[config.mk]
export PLATFORM = asap7
export DESIGN_NAME = lpddr3_req_sched
export DESIGN_NICKNAME = d
export VERILOG_FILES = /design/src/rtl/lpddr3_pkg.sv /design/src/rtl/lpddr3_req_fifo.sv /design/src/rtl/lpddr3_req_sched.sv
export SDC_FILE = /design/constraint.sdc
export NUM_CORES = 1
export LEC_CHECK = 0
export BUFFER_PORTS_ARGS = -buffer_cell BUFx2_ASAP7_75t_R
export CELL_PAD_IN_SITES_DETAIL_PLACEMENT = 1
export CELL_PAD_IN_SITES_GLOBAL_PLACEMENT = 2
export CORE_ASPECT_RATIO = 1.1
export CORE_UTILIZATION = 37
export CORNER = TC
export DETAILED_ROUTE_END_ITERATION = 10
export GPL_TIMING_DRIVEN = 0
export PLACE_DENSITY = 0.85
export SLEW_MARGIN = 30
export SYNTH_ARGS = -nofsm -noshare
export SYNTH_HDL_FRONTEND = slang
export SYNTH_HIERARCHICAL = 1
export SYNTH_MINIMUM_KEEP_SIZE = 0
export SYNTH_SLANG_ARGS = --single-unit
[constraint.sdc]
# times in ps, capacitances in fF
create_clock -name clk -period 460 [get_ports clk]
set_input_delay 69 -clock clk [delete_from_list [all_inputs] [get_ports clk]]
set_output_delay 69 -clock clk [all_outputs]
set_load 0.5 [all_outputs]
[src/rtl/lpddr3_pkg.sv]
// rtl/lpddr3_pkg.sv - shared types, constants and helpers for the LPDDR3 request path
//
// Contents:
//   - default field widths and refresh timing
//   - request-code encodings (opaque to the scheduler, carried through)
//   - packed request entry struct {addr, req, busID, dataW, wen}
//   - refresh FSM state encoding
//   - adder_inc: pointer increment helper shared by the queue logic
package lpddr3_pkg;

  localparam int ADDR_W    = 37;
  localparam int BUSID_W   = 10;
  localparam int DATA_W    = 64;
  localparam int REQ_W     = 5;
  localparam int DEPTH_LOG = 3;

  localparam logic [15:0] REF_INTERVAL = 16'd3900;
  localparam logic [5:0]  REF_HOLD     = 6'd40;

  localparam logic [REQ_W-1:0] REQ_RD_LINE  = 5'd0;
  localparam logic [REQ_W-1:0] REQ_WR_LINE  = 5'd1;
  localparam logic [REQ_W-1:0] REQ_RD_WORD  = 5'd2;
  localparam logic [REQ_W-1:0] REQ_WR_WORD  = 5'd3;
  localparam logic [REQ_W-1:0] REQ_PREFETCH = 5'd4;

  typedef struct packed {
    logic [ADDR_W-1:0]  addr;
    logic [REQ_W-1:0]   req;
    logic [BUSID_W-1:0] busID;
    logic [DATA_W-1:0]  dataW;
    logic               wen;
  } req_entry_t;

  typedef enum logic [1:0] {
    REF_IDLE    = 2'd0,
    REF_PEND    = 2'd1,
    REF_HOLD_ST = 2'd2
  } ref_state_e;

  function automatic logic [15:0] adder_inc(input logic [15:0] v);
    return v + 16'd1;
  endfunction

endpackage

[src/rtl/lpddr3_req_fifo.sv]
// rtl/lpddr3_req_fifo.sv - generic DEPTH x WIDTH FIFO with count/full/empty
//
// Ports:
//   clk, rst       core clock, synchronous active-high reset
//   push, wdata    write tail entry (caller only pushes when !full or popping)
//   pop            release head entry
//   rdata          current head entry (combinational from storage)
//   count          occupancy 0..DEPTH
//   full, empty    occupancy flags
module lpddr3_req_fifo #(
  parameter int WIDTH     = 8,
  parameter int DEPTH_LOG = 3
) (
  input  logic                 clk,
  input  logic                 rst,
  input  logic                 push,
  input  logic                 pop,
  input  logic [WIDTH-1:0]     wdata,
  output logic [WIDTH-1:0]     rdata,
  output logic [DEPTH_LOG:0]   count,
  output logic                 full,
  output logic                 empty
);
  import lpddr3_pkg::*;

  localparam int DEPTH = 2 ** DEPTH_LOG;
  localparam int PTR_W = DEPTH_LOG + 1;

  logic [WIDTH-1:0] mem [DEPTH];
  // Top bit of each pointer is a wrap flag that separates full from empty.
  logic [PTR_W-1:0] wr_ptr;
  logic [PTR_W-1:0] rd_ptr;

  always_ff @(posedge clk) begin
    if (rst) begin
      wr_ptr <= '0;
      rd_ptr <= '0;
    end else begin
      if (push) wr_ptr <= PTR_W'(adder_inc(16'(wr_ptr)));
      if (pop)  rd_ptr <= PTR_W'(adder_inc(16'(rd_ptr)));
    end
  end

  // A push while full is only legal alongside a pop; the head is read out
  // before this edge so overwriting its slot is safe.
  always_ff @(posedge clk) begin
    if (push) mem[wr_ptr[DEPTH_LOG-1:0]] <= wdata;
  end

  assign rdata = mem[rd_ptr[DEPTH_LOG-1:0]];
  assign count = wr_ptr - rd_ptr;
  assign empty = (wr_ptr == rd_ptr);
  assign full  = (wr_ptr[DEPTH_LOG-1:0] == rd_ptr[DEPTH_LOG-1:0]) &&
                 (wr_ptr[DEPTH_LOG] != rd_ptr[DEPTH_LOG]);

endmodule

[src/rtl/lpddr3_req_sched.sv]
// rtl/lpddr3_req_sched.sv - request scheduler and refresh timer in front of lpddr3_channel
//
// Ports:
//   clk, rst                      core clock, synchronous active-high reset
//   in_en, in_addr, in_req,
//   in_busID, in_dataW, in_wen    request from the bus side
//   in_stall                      registered back-pressure to bus side
//   stall                         back-pressure from the channel
//   read_clkEn, read_addr,
//   read_req, read_busID,
//   read_dataW, read_wen          one issued request per cycle to the channel
//   ref_req                       one-cycle refresh command
//   ovf                           sticky overflow (request dropped while full)
module lpddr3_req_sched #(
  parameter int          ADDR_W       = lpddr3_pkg::ADDR_W,
  parameter int          BUSID_W      = lpddr3_pkg::BUSID_W,
  parameter int          DATA_W       = lpddr3_pkg::DATA_W,
  parameter int          REQ_W        = lpddr3_pkg::REQ_W,
  parameter int          DEPTH_LOG    = lpddr3_pkg::DEPTH_LOG,
  parameter logic [15:0] REF_INTERVAL = lpddr3_pkg::REF_INTERVAL,
  parameter logic [5:0]  REF_HOLD     = lpddr3_pkg::REF_HOLD
) (
  input  logic               clk,
  input  logic               rst,
  input  logic               in_en,
  input  logic [ADDR_W-1:0]  in_addr,
  input  logic [REQ_W-1:0]   in_req,
  input  logic [BUSID_W-1:0] in_busID,
  input  logic [DATA_W-1:0]  in_dataW,
  input  logic               in_wen,
  output logic               in_stall,
  input  logic               stall,
  output logic               read_clkEn,
  output logic [ADDR_W-1:0]  read_addr,
  output logic [REQ_W-1:0]   read_req,
  output logic [BUSID_W-1:0] read_busID,
  output logic [DATA_W-1:0]  read_dataW,
  output logic               read_wen,
  output logic               ref_req,
  output logic               ovf
);
  import lpddr3_pkg::*;

  localparam int ENT_W = ADDR_W + REQ_W + BUSID_W + DATA_W + 1;
  localparam int DEPTH = 2 ** DEPTH_LOG;
  localparam int CNT_W = DEPTH_LOG + 1;

  logic [ENT_W-1:0] head;
  logic [CNT_W-1:0] count;
  logic [CNT_W-1:0] count_next;
  logic             full;
  logic             empty;
  logic             issue;
  logic             push;

  ref_state_e  ref_state;
  logic [15:0] ref_cnt;
  logic [5:0]  hold_cnt;
  logic        ref_pending;
  logic        ref_fire;
  logic        ref_go;

  // Counter reaching zero this cycle; it also blocks issue in the same cycle
  // so refresh always wins against a coincident request.
  assign ref_fire = (ref_cnt == 16'd1);

  assign issue = !empty && !stall && !ref_pending && !ref_fire &&
                 (ref_state == REF_IDLE) && (hold_cnt == '0);
  assign push  = in_en && (!full || issue);
  assign ref_go = (ref_state == REF_PEND) && !stall && !issue;
  assign count_next = count + CNT_W'(push) - CNT_W'(issue);

  lpddr3_req_fifo #(
    .WIDTH     (ENT_W),
    .DEPTH_LOG (DEPTH_LOG)
  ) u_fifo (
    .clk   (clk),
    .rst   (rst),
    .push  (push),
    .pop   (issue),
    .wdata ({in_addr, in_req, in_busID, in_dataW, in_wen}),
    .rdata (head),
    .count (count),
    .full  (full),
    .empty (empty)
  );

  always_ff @(posedge clk) begin
    if (rst) begin
      read_clkEn <= 1'b0;
      read_addr  <= '0;
      read_req   <= '0;
      read_busID <= '0;
      read_dataW <= '0;
      read_wen   <= 1'b0;
      in_stall   <= 1'b0;
      ovf        <= 1'b0;
    end else begin
      read_clkEn <= issue;
      if (issue) {read_addr, read_req, read_busID, read_dataW, read_wen} <= head;
      // Two slots of skid for a bus side that sees in_stall one cycle late.
      in_stall <= (count_next >= CNT_W'(DEPTH - 2));
      if (in_en && full && !issue) ovf <= 1'b1;
    end
  end

  always_ff @(posedge clk) begin
    if (rst) begin
      ref_state   <= REF_IDLE;
      ref_cnt     <= REF_INTERVAL;
      hold_cnt    <= '0;
      ref_pending <= 1'b0;
      ref_req     <= 1'b0;
    end else begin
      ref_req <= 1'b0;
      ref_cnt <= ref_fire ? REF_INTERVAL : ref_cnt - 16'd1;
      // An expiry while already pending is absorbed; a fresh expiry in the
      // cycle the pending one is serviced starts a new pending refresh.
      ref_pending <= ref_fire || (ref_pending && !ref_go);
      case (ref_state)
        REF_IDLE: begin
          if (ref_pending) ref_state <= REF_PEND;
        end
        REF_PEND: begin
          if (ref_go) begin
            ref_req   <= 1'b1;
            hold_cnt  <= REF_HOLD;
            ref_state <= REF_HOLD_ST;
          end
        end
        REF_HOLD_ST: begin
          if (hold_cnt == '0) ref_state <= REF_IDLE;
          else                hold_cnt  <= hold_cnt - 6'd1;
        end
        default: ref_state <= REF_IDLE;
      endcase
    end
  end

endmodule

**Yosys cells after proc, flatten, opt, wreduce, memory -nomap -nowiden**

Memory sizes are Yosys's and may differ from the RTL's. A register that Yosys moved wholly into a read port is not among the register bits.
Cells that the tools add are included.

- Reduce and logical (&&, ||, !) cells: 28
- Magnitude comparators: 1
- Bitwise operators: 1
- $add $sub $neg: 7
- Mux-type cells: 10
- Equality and inequality tests: 10

Operators with widths:

| operator | number |
|---|---|
| equality test 16 x 1 -> 1 bit (second input constant) | 1 |
| subtractor 16 x 1 -> 16 bit (second input constant) | 1 |
| logical AND 1 bit | 12 |
| two-way mux 6 bit | 2 |
| one-hot mux 6 bit (2 select lines) | 1 |
| adder 4 x 1 -> 4 bit (second input constant) | 2 |
| != test 2 bit (second input constant) | 4 |
| logical NOT 1 bit | 7 |
| logical NOT 6 bit | 1 |
| two-way mux 2 bit | 3 |
| one-hot mux 2 bit (3 select lines) | 1 |
| AND reduction 3 bit | 2 |
| subtractor 6 x 1 -> 6 bit (second input constant) | 1 |
| adder 4 x 1 -> 4 bit | 1 |
| equality test 4 bit | 1 |
| greater-or-equal comparator 4 x 3 -> 1 bit (second input constant) | 1 |
| OR reduction 2 bit | 2 |
| subtractor 4 x 1 -> 4 bit | 1 |
| subtractor 4 bit | 1 |
| equality test 3 bit | 1 |
| two-way mux 1 bit | 3 |
| equality test 2 x 1 -> 1 bit (second input constant) | 1 |
| equality test 2 bit (second input constant) | 1 |
| logical NOT 2 bit | 1 |
| 4 further kinds | 5 |

- Output and inout bits: 121
- RAM bits: 936
- Bits in registers: 37
- Memories kept: 1

Memory list:

| name | depth | bits a word | rd ports | clocked after memory_dff | write ports | RTL line | text |
|---|---|---|---|---|---|---|---|
| u_fifo.mem | 8 | 117 | 1 | 1 | 1 | lpddr3_req_fifo.sv:29 | `logic [WIDTH-1:0] mem [DEPTH];` |

**Logic depth before layout (Yosys ltp)**

Gate-level depths: netlist (run 1).

- Depth in word-level cells: 12
- Mapped depth: 17
- Gate-level depth less buffers: 12

**Hierarchy**

Netlist (run 1), hierarchy kept.

By module, submodules not included:

| module | cells an instance | sequential area each (µm²) | area each (µm²) | instances |
|---|---|---|---|---|
| lpddr3_req_fifo | 4909 | 276.145 | 630.964 | 1 |
| lpddr3_req_sched | 665 | 42.574 | 87.713 | 1 |

**Least setup slack after synthesis (run 1)**

OpenSTA, ideal clock, no wires.

- Kind: reg-to-reg
- Start: reg u_fifo.rd_ptr[1]
- End: mem u_fifo/mem[6][100] (netlist bit)
- Data arrival time: 433.1 ps
- Period minus slack after synthesis: 450.6 ps
- Library setup time: 17.5 ps
- Stages on the path, launching flop included: 17
- Required time: 442.5 ps
- Setup slack: 9.4 ps
- Cells stage by stage: DFFHQNx1 > XNOR2x2 > NAND2x1 > NOR2x1 > AND2x2 > NOR2x1 > AND4x1 > AND2x2 > OA21x2 > BUFx6f > NAND2x1 > OR3x1 > BUFx3 > BUFx6f > BUFx6f > NAND2x1 > OA21x2

- Cells in the longest elaborated chain, start to end: 11
- Elaborated cells between the ends (all ways): 14

RTL lines:

| what | RTL line | text |
|---|---|---|
| start, declared | lpddr3_req_fifo.sv:32 | `logic [PTR_W-1:0] rd_ptr;` |
| start signal, assigned | lpddr3_req_fifo.sv:40 | `if (pop) rd_ptr <= PTR_W'(adder_inc(16'(rd_ptr)));` |
| equality test 4 bit | lpddr3_req_fifo.sv:52 | `assign empty = (wr_ptr == rd_ptr);` |
| named net empty | lpddr3_req_sched.sv:52 | `logic empty;` |
| logical NOT 1 bit | lpddr3_req_sched.sv:67 | `assign issue = !empty && !stall && !ref_pending && !ref_fire &&` |
| logical AND 1 bit (4 in series) | lpddr3_req_sched.sv:67 |  |
| logical AND 1 bit | lpddr3_req_sched.sv:68 | `(ref_state == REF_IDLE) && (hold_cnt == '0);` |
| named net issue | lpddr3_req_sched.sv:53 | `logic issue;` |
| logical OR 1 bit | lpddr3_req_sched.sv:69 | `assign push = in_en && (!full \|\| issue);` |
| logical AND 1 bit | lpddr3_req_sched.sv:69 |  |
| named net push | lpddr3_req_sched.sv:54 | `logic push;` |
| two-way mux 1 bit | lpddr3_req_fifo.sv:47 | `if (push) mem[wr_ptr[DEPTH_LOG-1:0]] <= wdata;` |
| two-way mux 1 bit (not written as such) | lpddr3_req_fifo.sv:47 |  |
| end, declared | lpddr3_req_fifo.sv:29 |  |

The timed path passes the listed nets, and every way through them passes these cells.

**Worst setup path after layout (run 1)**

- Start: reg u_fifo.wr_ptr[0]
- End: mem u_fifo/mem[6][97] (netlist bit)

- Cells in the longest elaborated chain, start to end: 11
- Elaborated cells between the ends (all ways): 14

RTL lines:

| what | RTL line | text |
|---|---|---|
| start, declared | lpddr3_req_fifo.sv:31 | `logic [PTR_W-1:0] wr_ptr;` |
| start signal, assigned | lpddr3_req_fifo.sv:39 | `if (push) wr_ptr <= PTR_W'(adder_inc(16'(wr_ptr)));` |
| equality test 4 bit | lpddr3_req_fifo.sv:52 |  |
| named net empty | lpddr3_req_sched.sv:52 |  |
| logical NOT 1 bit | lpddr3_req_sched.sv:67 |  |
| logical AND 1 bit (4 in series) | lpddr3_req_sched.sv:67 |  |
| logical AND 1 bit | lpddr3_req_sched.sv:68 |  |
| named net issue | lpddr3_req_sched.sv:53 |  |
| logical OR 1 bit | lpddr3_req_sched.sv:69 |  |
| logical AND 1 bit | lpddr3_req_sched.sv:69 |  |
| named net push | lpddr3_req_sched.sv:54 |  |
| two-way mux 1 bit | lpddr3_req_fifo.sv:47 |  |
| two-way mux 1 bit (not written as such) | lpddr3_req_fifo.sv:47 |  |

The timed path passes the listed nets, and every way through them passes these cells.

==> results of run 1 <==
-- final cells by class --
class                   instances  area share
flip-flops and latches       1093      0.3920
multi-input cells            3549      0.4153
well taps                     426     0.01528
plain buffers                 431     0.06270
clock inverters                12    0.002134
clock buffers                  97     0.04067
repair buffers                427     0.04489
inverters                     499     0.02703
-- registers in the layout (all words and copies together) (netlist names), 2 cells and up, named ones only --
name	count
read_busID	10
u_fifo/wr_ptr	4
u_fifo/mem	936
read_addr	37
hold_cnt	6
ref_cnt	16
ref_state	2
read_req	5
u_fifo/rd_ptr	4
read_dataW	64
-- worst max-delay path: cells and delay by family, from the launching register on --
| kind | cells | cell delay (ps) |
|---|---|---|
| AND/OR/NAND/NOR | 8 | 167 |
| buffers and inverters | 5 | 124 |
| flip-flops | 1 | 55 |
| AO/OA/AOI/OAI | 2 | 47 |
| XOR/XNOR | 1 | 39 |
-- power by group through the flow --
stage               combinational, mW  clock [mW]  sequential (mW)
global placement                 2.28           0             4.32
CTS                              2.35        2.66             4.24
detailed placement               2.30           0             4.33
floorplan                        1.94           0             4.29
global route                     2.48        2.74             4.27
finish                           2.36        2.64             4.24
-- cell usage in the layout (no fill, tap or decap), types with 4 or more instances in the layout --
cell type / n
BUFx16f: 6
AND2x2: 134
NAND2x2: 24
OAI21x1: 121
AND3x1: 19
OA21x2: 360
NOR2x1: 593
AND4x1: 15
BUFx4f: 31
AO21x1: 805
INVx1: 493
BUFx3: 134
OA211x2: 471
XNOR2x2: 15
OR2x2: 122
BUFx12f: 91
BUFx6f: 60
BUFx10: 20
DFFHQNx1: 1092
NAND2x1: 699
BUFx2: 553
AO21x2: 20
BUFx24: 60
OR3x1: 128
INVx3: 7
XOR2x2: 4
-- what timing repair did --
action / 4_1_cts / 5_1_grt
gates cloned: 15 / 14
endpoints found under the setup margin: 938 / 748
hold endpoints to repair: 808 / 0
pin swaps: 6 / 7
hold buffers: 120 / 0
gates resized for setup: 169 / 141
setup buffers: 20 / 19
-- kinds of logic (layout without fill, tap and decap cells) --
logic type | after synthesis | in the layout
flops | 1093 | 1093
fa+ha+maj | 1 | 1
compound gates | 1783 | 1783
buf+inv | 932 | 1466
simple gates | 1746 | 1746
xor+xnor | 19 | 19
-- metrics by stage --
step	cell area (um^2)	power (mW)	hold WS, ps
finish	813.0	9.236	16.89
global route	813.0	9.490	10.46
CTS	802.8	9.248	2.356
detailed placement	748.7	6.630	64.90
global placement	748.7	6.601	64.84
floorplan	718.7	6.229	63.54
-- path summary, 6_finish.rpt --
kind	start	endpoint	slack, ps	depth (start not counted)
setup / recovery	u_fifo/wr_ptr[0]	u_fifo/mem[6][97]	-16	16
hold / removal	stall	ref_req	17	4
setup reg to reg	u_fifo/wr_ptr[0]	u_fifo/mem[6][97]	-16	16
hold reg to reg	ref_state[1]	ref_req	62	1
-- layer usage --
layer	vias to the layer above	share of wire	global-route usage
M3	1882	0.49	0.2167
M6	0	0	0
M5	0	0.019	0.01378
M1	19260	-	-
M7	-	0	0
M4	235	0.065	0.02065
M2	28010	0.43	0.2523
==> flow_metrics.tcl, run 1 <==
set metrics [dict create \
    yosysSeqAreaShare 0.4435 \
    synthAdderAreaFrac 0.0002840 \
    power.density_nw_per_um2 11360 \
    status "finished with violations" \
    combinationalPowerShare 0.255 \
    syn-num-nets 5696 \
    hold_viol 0 \
    fin_ws_ps -15.68 \
    ys_ff_latch 1093 \
    slew_violations 0 \
    synth_ff_type "DFFHQNx1" \
    slew_headroom 0.4749 \
    timing.final.crit_share 1.034 \
    die_area_um2 2123 \
    crit_slowest_cell "DFFHQNx1" \
    tritoncts "done" \
    peakVddDrop_uv 5445 \
    ioPinCount 242 \
    place_inst 6241 \
    switching_power_mw 2.472 \
    htreeDepth 2 \
    failed_checks "negative setup slack" \
    clockRootBuffer "BUFx16f" \
    crit_required_ps 538 \
    skew_ps 13.70 \
    crit_path_end_kind "flop" \
    cpPeakStageDelay_ps 55 \
    routed_wl_mm 19.06 \
    ys_types 32 \
    switching_share 0.2677 \
    fin_nets 6182 \
    dr_wl_m4_mm 1.239 \
    row_count 170 \
    cp-start-kind "flop" \
    async_flop_share 0 \
    synth-compound-area-share 0.2494 \
    syn_inst 5574 \
    drtIter0Drc 999 \
    die_h_um 48.22 \
    ant_nets 0 \
    final_layout_size_suffix_gt1_frac 0.3492 \
    grt_max_degree 25 \
    diodes 0 \
    p_seq_frac 0.459 \
    rsz0062_at_grt "true" \
    numCtsBuffers 59 \
    postSynthAreaPerCell_um2 0.1289 \
    min_period_ps 475.7 \
    finalSetupViolations 290 \
    yosysWarningCount 33 \
    cp_max_fo 9 \
    via_per_inst 7.559 \
    cts_sinks 1093 \
    p_int_mw 6.763 \
    areaGrowthSynthToFinish_pct 13.12 \
    timing_worst_setup_path_type "flop to flop" \
    cp.arrival_ps 554 \
    fin_cells 6534 \
    synth_most_common_cell "DFFHQNx1" \
    portBuffers 241 \
    clock_path_buffers 3 \
    synth_comb_area_leader "compound AO/OA/AOI/OAI gates" \
    fin_tns_setup_ps -1962 \
    grt_pass1_wl_mm 27.51 \
    cap_violations 0 \
    fillCellCount 11660 \
    firstDrtPassIters 4 \
    overflow 0 \
    mappedNetlistArea_um2 718.7 \
    synth_xor_area_frac 0.004240 \
    initial_utilization 0.3732 \
    max_freq_mhz 2102 \
    multi_input_area_um2 337.6 \
    place_ws_ps -60.33 \
    path_cells "BUFx6f > XOR2x2 > NOR2x1 > AND2x2 > NOR2x1 > AND4x2 > AND2x4 > OA21x2 > BUFx6f > NAND2x2 > OR3x1 > BUFx6f > BUFx12f > BUFx12f > NAND2x1 > OA21x2" \
    place.gp.congestion 0.5697 \
    synth_commonest_cells "DFFHQNx1 (1093), AO21x1 (805), NAND2x1 (723)" \
    final_util 0.4221 \
    clkPwrFrac 0.286 \
    grt_pass1_vias 46390 \
    wire_per_inst_um 2.916 \
    leakagePower_nw 807.1 \
    dieWidth_um 44.02 \
    wl_m3_mm 9.264 \
    drc 0 \
    wl_m2_mm 8.196 \
    clk_pin_slew_ps 21 \
    cp_common_cell "BUFx6f" \
    yosysTopAreaCellShare 0.4435 \
    synthSimpleGateAreaFrac 0.2136 \
    vias 49390 \
    synthTopCellsByArea "DFFHQNx1 (44%), AO21x1 (9.8%), NAND2x1 (8.8%)" \
    ff_latch_area_um2 318.7 \
    grt.total_usage 0.1039 \
    worstSkewPairLatency_ps 100 \
    tightest_slew_ps 168.0 \
    coreArea_um2 1926 \
    post-dp-hpwl_mm 13.44 \
    min_path_type "input port to flop" \
    synth_top_cell_by_area "DFFHQNx1" \
]
No activity file was read; power rests on OpenSTA's default activity.
==> inputs of run 2 (changes only) <==
==> constraint.sdc (replaced) <==
# times in ps, capacitances in fF
create_clock -name clk -period 460 [get_ports clk]
set_input_delay 92 -clock clk [delete_from_list [all_inputs] [get_ports clk]]
set_output_delay 92 -clock clk [all_outputs]
set_load 5 [all_outputs]
==> flow_metrics.tcl, run 2 (synthesis results as in run 1) <==
set metrics [dict create \
    post-dp-hpwl_mm 13.44 \
    timing.final.crit_share 1.036 \
    crit_slowest_cell "DFFHQNx1" \
    worstSkewPairLatency_ps 100 \
    die_h_um 48.22 \
    htreeDepth 2 \
    final_util 0.4177 \
    peakVddDrop_uv 5446 \
    grt_pass1_wl_mm 27.37 \
    drc 0 \
    die_area_um2 2123 \
    status "finished with violations" \
    clock_path_buffers 3 \
    routed_wl_mm 19.01 \
    max_freq_mhz 2099 \
    diodes 0 \
    tritoncts "done" \
    final_layout_size_suffix_gt1_frac 0.3363 \
    failed_checks "negative setup slack" \
    post_dp_cell_area_um2 748.7 \
    min_period_ps 476.4 \
    min_path_type "input port to flop" \
    cp-start-kind "flop" \
    rsz0062_at_grt "true" \
    fin_ws_ps -16.36 \
    tightest_slew_ps 175.9 \
    grt.total_usage 0.1036 \
    drtIter0Drc 1013 \
    cpPeakStageDelay_ps 54 \
    grt_max_degree 25 \
    power.density_nw_per_um2 11570 \
    crit_path_end_kind "flop" \
    whs_ps 24.88 \
    areaGrowthSynthToFinish_pct 11.93 \
    dieWidth_um 44.02 \
    critical-path-top-delay-family "simple AND/OR/NAND/NOR gates" \
    path_cells "BUFx6f > XOR2x2 > NOR2x1 > AND2x2 > NOR2x1 > AND4x2 > AND2x4 > OA21x2 > BUFx6f > BUFx3 > AND4x1 > BUFx6f > BUFx12f > BUFx12f > NOR2x1 > AO21x1" \
    crit_required_ps 546 \
    ant_nets 0 \
    clk_pin_slew_ps 19 \
    leakagePower_nw 799.4 \
    row_count 170 \
    cap_violations 0 \
    place_ws_ps -60.33 \
    slew_headroom 0.4502 \
    final_cell_mix "DFFHQNx1 (1092), AO21x1 (805), NAND2x1 (699)" \
    slew_violations 0 \
    worst-path-buf-inv 6 \
    vias 48730 \
    place.gp.congestion 0.5697 \
    skew_ps 13.00 \
    numCtsBuffers 59 \
    place_inst 6241 \
    ioPinCount 242 \
    fin_nets 6063 \
    wire_per_inst_um 2.963 \
    largest_register_ffs 936 \
    portBuffers 241 \
    via_per_inst 7.596 \
    overflow 0 \
    initial_utilization 0.3732 \
    hold_viol 0 \
    design_area_um2 804.4 \
    cp_max_fo 10 \
    finalSetupViolations 242 \
    clockRootBuffer "BUFx16f" \
    cts_sinks 1093 \
    layout_commonest_cell "DFFHQNx1" \
    cp.arrival_ps 562 \
    fin_cells 6415 \
    timing_worst_setup_path_type "flop to flop" \
    firstDrtPassIters 4 \
    coreArea_um2 1926 \
    grt_pass1_vias 45840 \
]
## run 2: per-layer routing
metal / global-route usage / wire (um) / up-vias
M1: - / - / 19020
M2: 0.2504 / 8120 / 27570
M3: 0.2158 / 9224 / 1912
M4: 0.02254 / 1308 / 227
M5: 0.01337 / 354 / 0
M6: 0 / 0 / 0
M7: 0 / 0 / -
## run 2: final timing paths
kind / from / to / slack [ps] / depth (start not counted)
max: u_fifo/wr_ptr[0] / u_fifo/mem[4][99] / -16 / 16
min: stall / ref_req / 25 / 3
max reg2reg: u_fifo/wr_ptr[0] / u_fifo/mem[4][99] / -16 / 16
min reg2reg: ref_state[1] / ref_req / 62 / 1
## run 2: cell type report
type                            instances  area [um^2]
Inverter                              499        21.97
Buffer                                431        51.09
Sequential cell                      1093        318.7
Clock buffer                           97        33.07
Fill cell                           11560         1121
Timing Repair Buffer                  308        27.82
Clock inverter                         12        1.735
Tap cell                              426        12.42
Multi-Input combinational cell       3549        337.6
## run 2: repair_timing
action	CTS	global route
pin swaps	6	7
cloned	15	14
hold endpoints to repair	1	0
setup endpoints to repair	938	749
resized for setup	169	142
hold buffers	1	0
setup buffers	20	19
## run 2: worst min-delay path, cell delays in order
cell and delay, ps:
BUFx2 18, NOR2x1 11, AND3x1 17
## run 2: where the power goes
group          switching, mW  leakage (nW)  internal (mW)  total, mW
Combinational           1.07           500           1.36       2.43
Sequential             0.455           245           3.78       4.24
Clock                   1.03          54.5           1.61       2.64
## run 2: through the flow
stage / power, mW / TNS (ps)
2_1_floorplan: 6.316 / 0
5_1_grt: 9.560 / -2875
4_1_cts: 9.318 / -1251
6_report: 9.306 / -1459
3_5_place_dp: 6.719 / -30183
3_3_place_gp: 6.689 / -28560
==> inputs of run 3 (changes only) <==
--- a/config.mk
+++ b/config.mk
@@ -5,6 +5,7 @@
 export SDC_FILE = /design/constraint.sdc
 export NUM_CORES = 1
 export LEC_CHECK = 0
+export ABC_AREA = 1
 export BUFFER_PORTS_ARGS = -buffer_cell BUFx2_ASAP7_75t_R
 export CELL_PAD_IN_SITES_DETAIL_PLACEMENT = 1
 export CELL_PAD_IN_SITES_GLOBAL_PLACEMENT = 2
@@ -13,7 +14,9 @@
 export CORNER = TC
 export DETAILED_ROUTE_END_ITERATION = 10
 export GPL_TIMING_DRIVEN = 0
-export PLACE_DENSITY = 0.85
+export PLACE_DENSITY = 0.86
+export REMOVE_ABC_BUFFERS = 1
+export SKIP_LAST_GASP = 1
 export SLEW_MARGIN = 30
 export SYNTH_ARGS = -nofsm -noshare
 export SYNTH_HDL_FRONTEND = slang
==> flow_metrics.tcl, run 3 <==
set metrics [dict create \
    status "finished with violations" \
    failed_checks "negative setup slack" \
    routed_wl_mm 20.37 \
    dieWidth_um 46.08 \
    syn_inst 6535 \
    yosysWarningCount 33 \
    die_h_um 50.49 \
    min_path_type "input port to flop" \
    fin_nets 7287 \
    firstDrtPassIters 4 \
    layout_commonest_cell "DFFHQNx1" \
    drtIter0Drc 695 \
    cap_violations 0 \
    ioPinCount 242 \
    cp-start-kind "flop" \
    clock_path_buffers 3 \
    leakagePower_nw 1145 \
    cts_sinks 1093 \
    synth_ff_type "DFFHQNx1" \
    portBuffers 241 \
    place.gp.congestion 0.5115 \
    ant_nets 0 \
    max_freq_mhz 1877 \
    synthTopCellsByArea "DFFHQNx1 (40%), OAI21x1 (16%), NAND2x1 (11%)" \
    diodes 0 \
    fillCellCount 12820 \
    postSynthAreaPerCell_um2 0.1210 \
    timing_worst_setup_path_type "flop to flop" \
    clockRootBuffer "BUFx16f" \
    grt.total_usage 0.09937 \
    ys_types 35 \
    synth_most_common_cell "DFFHQNx1" \
    tightest_slew_ps 256.0 \
    async_flop_share 0 \
    place_inst 7124 \
    largest_register_ffs 936 \
    die_area_um2 2326 \
    overflow 0 \
    areaGrowthSynthToFinish_pct 26.41 \
    power.density_nw_per_um2 9690 \
    hold_viol 0 \
    vias 55110 \
    fin_tns_setup_ps -24049 \
    ys_ff_latch 1093 \
    grt_max_degree 84 \
    via_per_inst 7.192 \
    clk_pin_slew_ps 24 \
    final_cell_mix "DFFHQNx1 (1087), OAI21x1 (1061), INVx1 (962)" \
    final_layout_size_suffix_gt1_frac 0.3038 \
    rsz0062_at_grt "true" \
    tritoncts "done" \
    skew_ps 11.75 \
    grt_pass1_vias 51940 \
    peakVddDrop_uv 4498 \
    final_util 0.4699 \
    p_total_mw 9.686 \
    fin_cells 7663 \
    wire_per_inst_um 2.658 \
    coreArea_um2 2127 \
    post-dp-hpwl_mm 12.33 \
    finalSetupViolations 830 \
    drc 0 \
    timing.final.crit_share 1.158 \
    yosysSeqAreaShare 0.4031 \
    min_period_ps 532.8 \
    grt_pass1_wl_mm 29.28 \
    cp_max_fo 5 \
    initial_utilization 0.3718 \
    numCtsBuffers 61 \
    cp.arrival_ps 622 \
    slew_violations 0 \
    synth_commonest_cells "DFFHQNx1 (1093), OAI21x1 (1061), INVx1 (968)" \
    multi_input_area_um2 425.9 \
    crit_required_ps 550 \
    mappedNetlistArea_um2 790.7 \
    yosysTopAreaCellShare 0.4031 \
    slew_headroom 0.1999 \
    worstSkewPairLatency_ps 99 \
    fin_ws_ps -72.83 \
    htreeDepth 2 \
    crit_path_end_kind "flop" \
    row_count 179 \
    whs_ps 18.73 \
    ff_latch_area_um2 318.9 \
    synth_top_cell_by_area "DFFHQNx1" \
]
==> run 3: worst max-delay path, cell delays in order (launching register included) <==
cell      delay (ps)
DFFHQNx2          75
NAND2x2           24
INVx2             10
NOR2x1            13
AND4x1            32
OR2x2             23
NOR2x2            14
INVx2             12
AOI21x1           14
NAND2x2           19
AOI21x1           20
INVx2             16
NOR2x2            17
BUFx6f            22
NAND2x2           14
BUFx6f            21
BUFx12f           17
BUFx12f           15
BUFx12f           16
BUFx12f           16
BUFx12f           16
BUFx12f           21
BUFx12f           20
NOR2x2            10
AO21x1            25
==> run 3: stage by stage <==
stage / instance area [um^2] / worst slack, ps
2_1_floorplan: 755.2 / -3136
6_report: 999.6 / -72.83
5_1_grt: 999.6 / -86.06
4_1_cts: 963.7 / -84.67
3_3_place_gp: 785.9 / -4194
3_5_place_dp: 850.5 / -289.4
==> run 3: path summary, 6_finish.rpt <==
kind                   endpoint  slack [ps]  cells past startpoint               start
max            u_fifo/mem[7][8]         -73                     24    u_fifo/wr_ptr[0]
min           u_fifo/mem[5][20]          19                      3        in_dataW[19]
max reg2reg    u_fifo/mem[7][8]         -73                     24    u_fifo/wr_ptr[0]
min reg2reg  u_fifo/mem[6][104]          50                      1  u_fifo/mem[6][104]
==> run 3: report_power, final <==
part           total [mW]  internal [mW]  switching [mW]
logic                2.85           1.25            1.60
registers            4.13           3.83           0.292
clock network        2.71           1.63            1.08
total                9.69           6.71            2.97
==> run 3: kinds of logic after synthesis <==
group | count (synthesis) | synth area share
and+or+nand+nor | 2117 | 0.2359
adders and majority gates | 1 | 0.0002581
AOI/OAI and AO/OA | 1916 | 0.2606
xor gates and xnor gates | 6 | 0.001235
buffers and inverters | 1402 | 0.09903
DFF | 1093 | 0.4031
==> run 3: area by class of cell <==
type	instances	area share
multi-input cells	4040	0.4261
flip-flops and latches	1093	0.3190
repair buffers	994	0.1628
inverters	975	0.04316
clock buffers	91	0.03314
well taps	448	0.01307
clock inverters	22	0.002728
==> run 3: layer usage <==
metal  routed length (um)  vias to the layer above  track usage
M7                      0                        -            0
M6                      0                        0            0
M5                    530                        2      0.01782
M4                   1287                      292      0.01698
M3                   9910                     1819       0.2029
M2                   8639                    31530       0.2455
M1                      -                    21470            -
==> run 3: what timing repair did <==
action / CTS / global route
setup buffers: 253 / 203
hold endpoints to repair: 2 / 0
pin swaps: 61 / 82
hold buffers: 2 / 0
setup endpoints to repair: 976 / 981
cloned: 37 / 30
resized for setup: 825 / 442
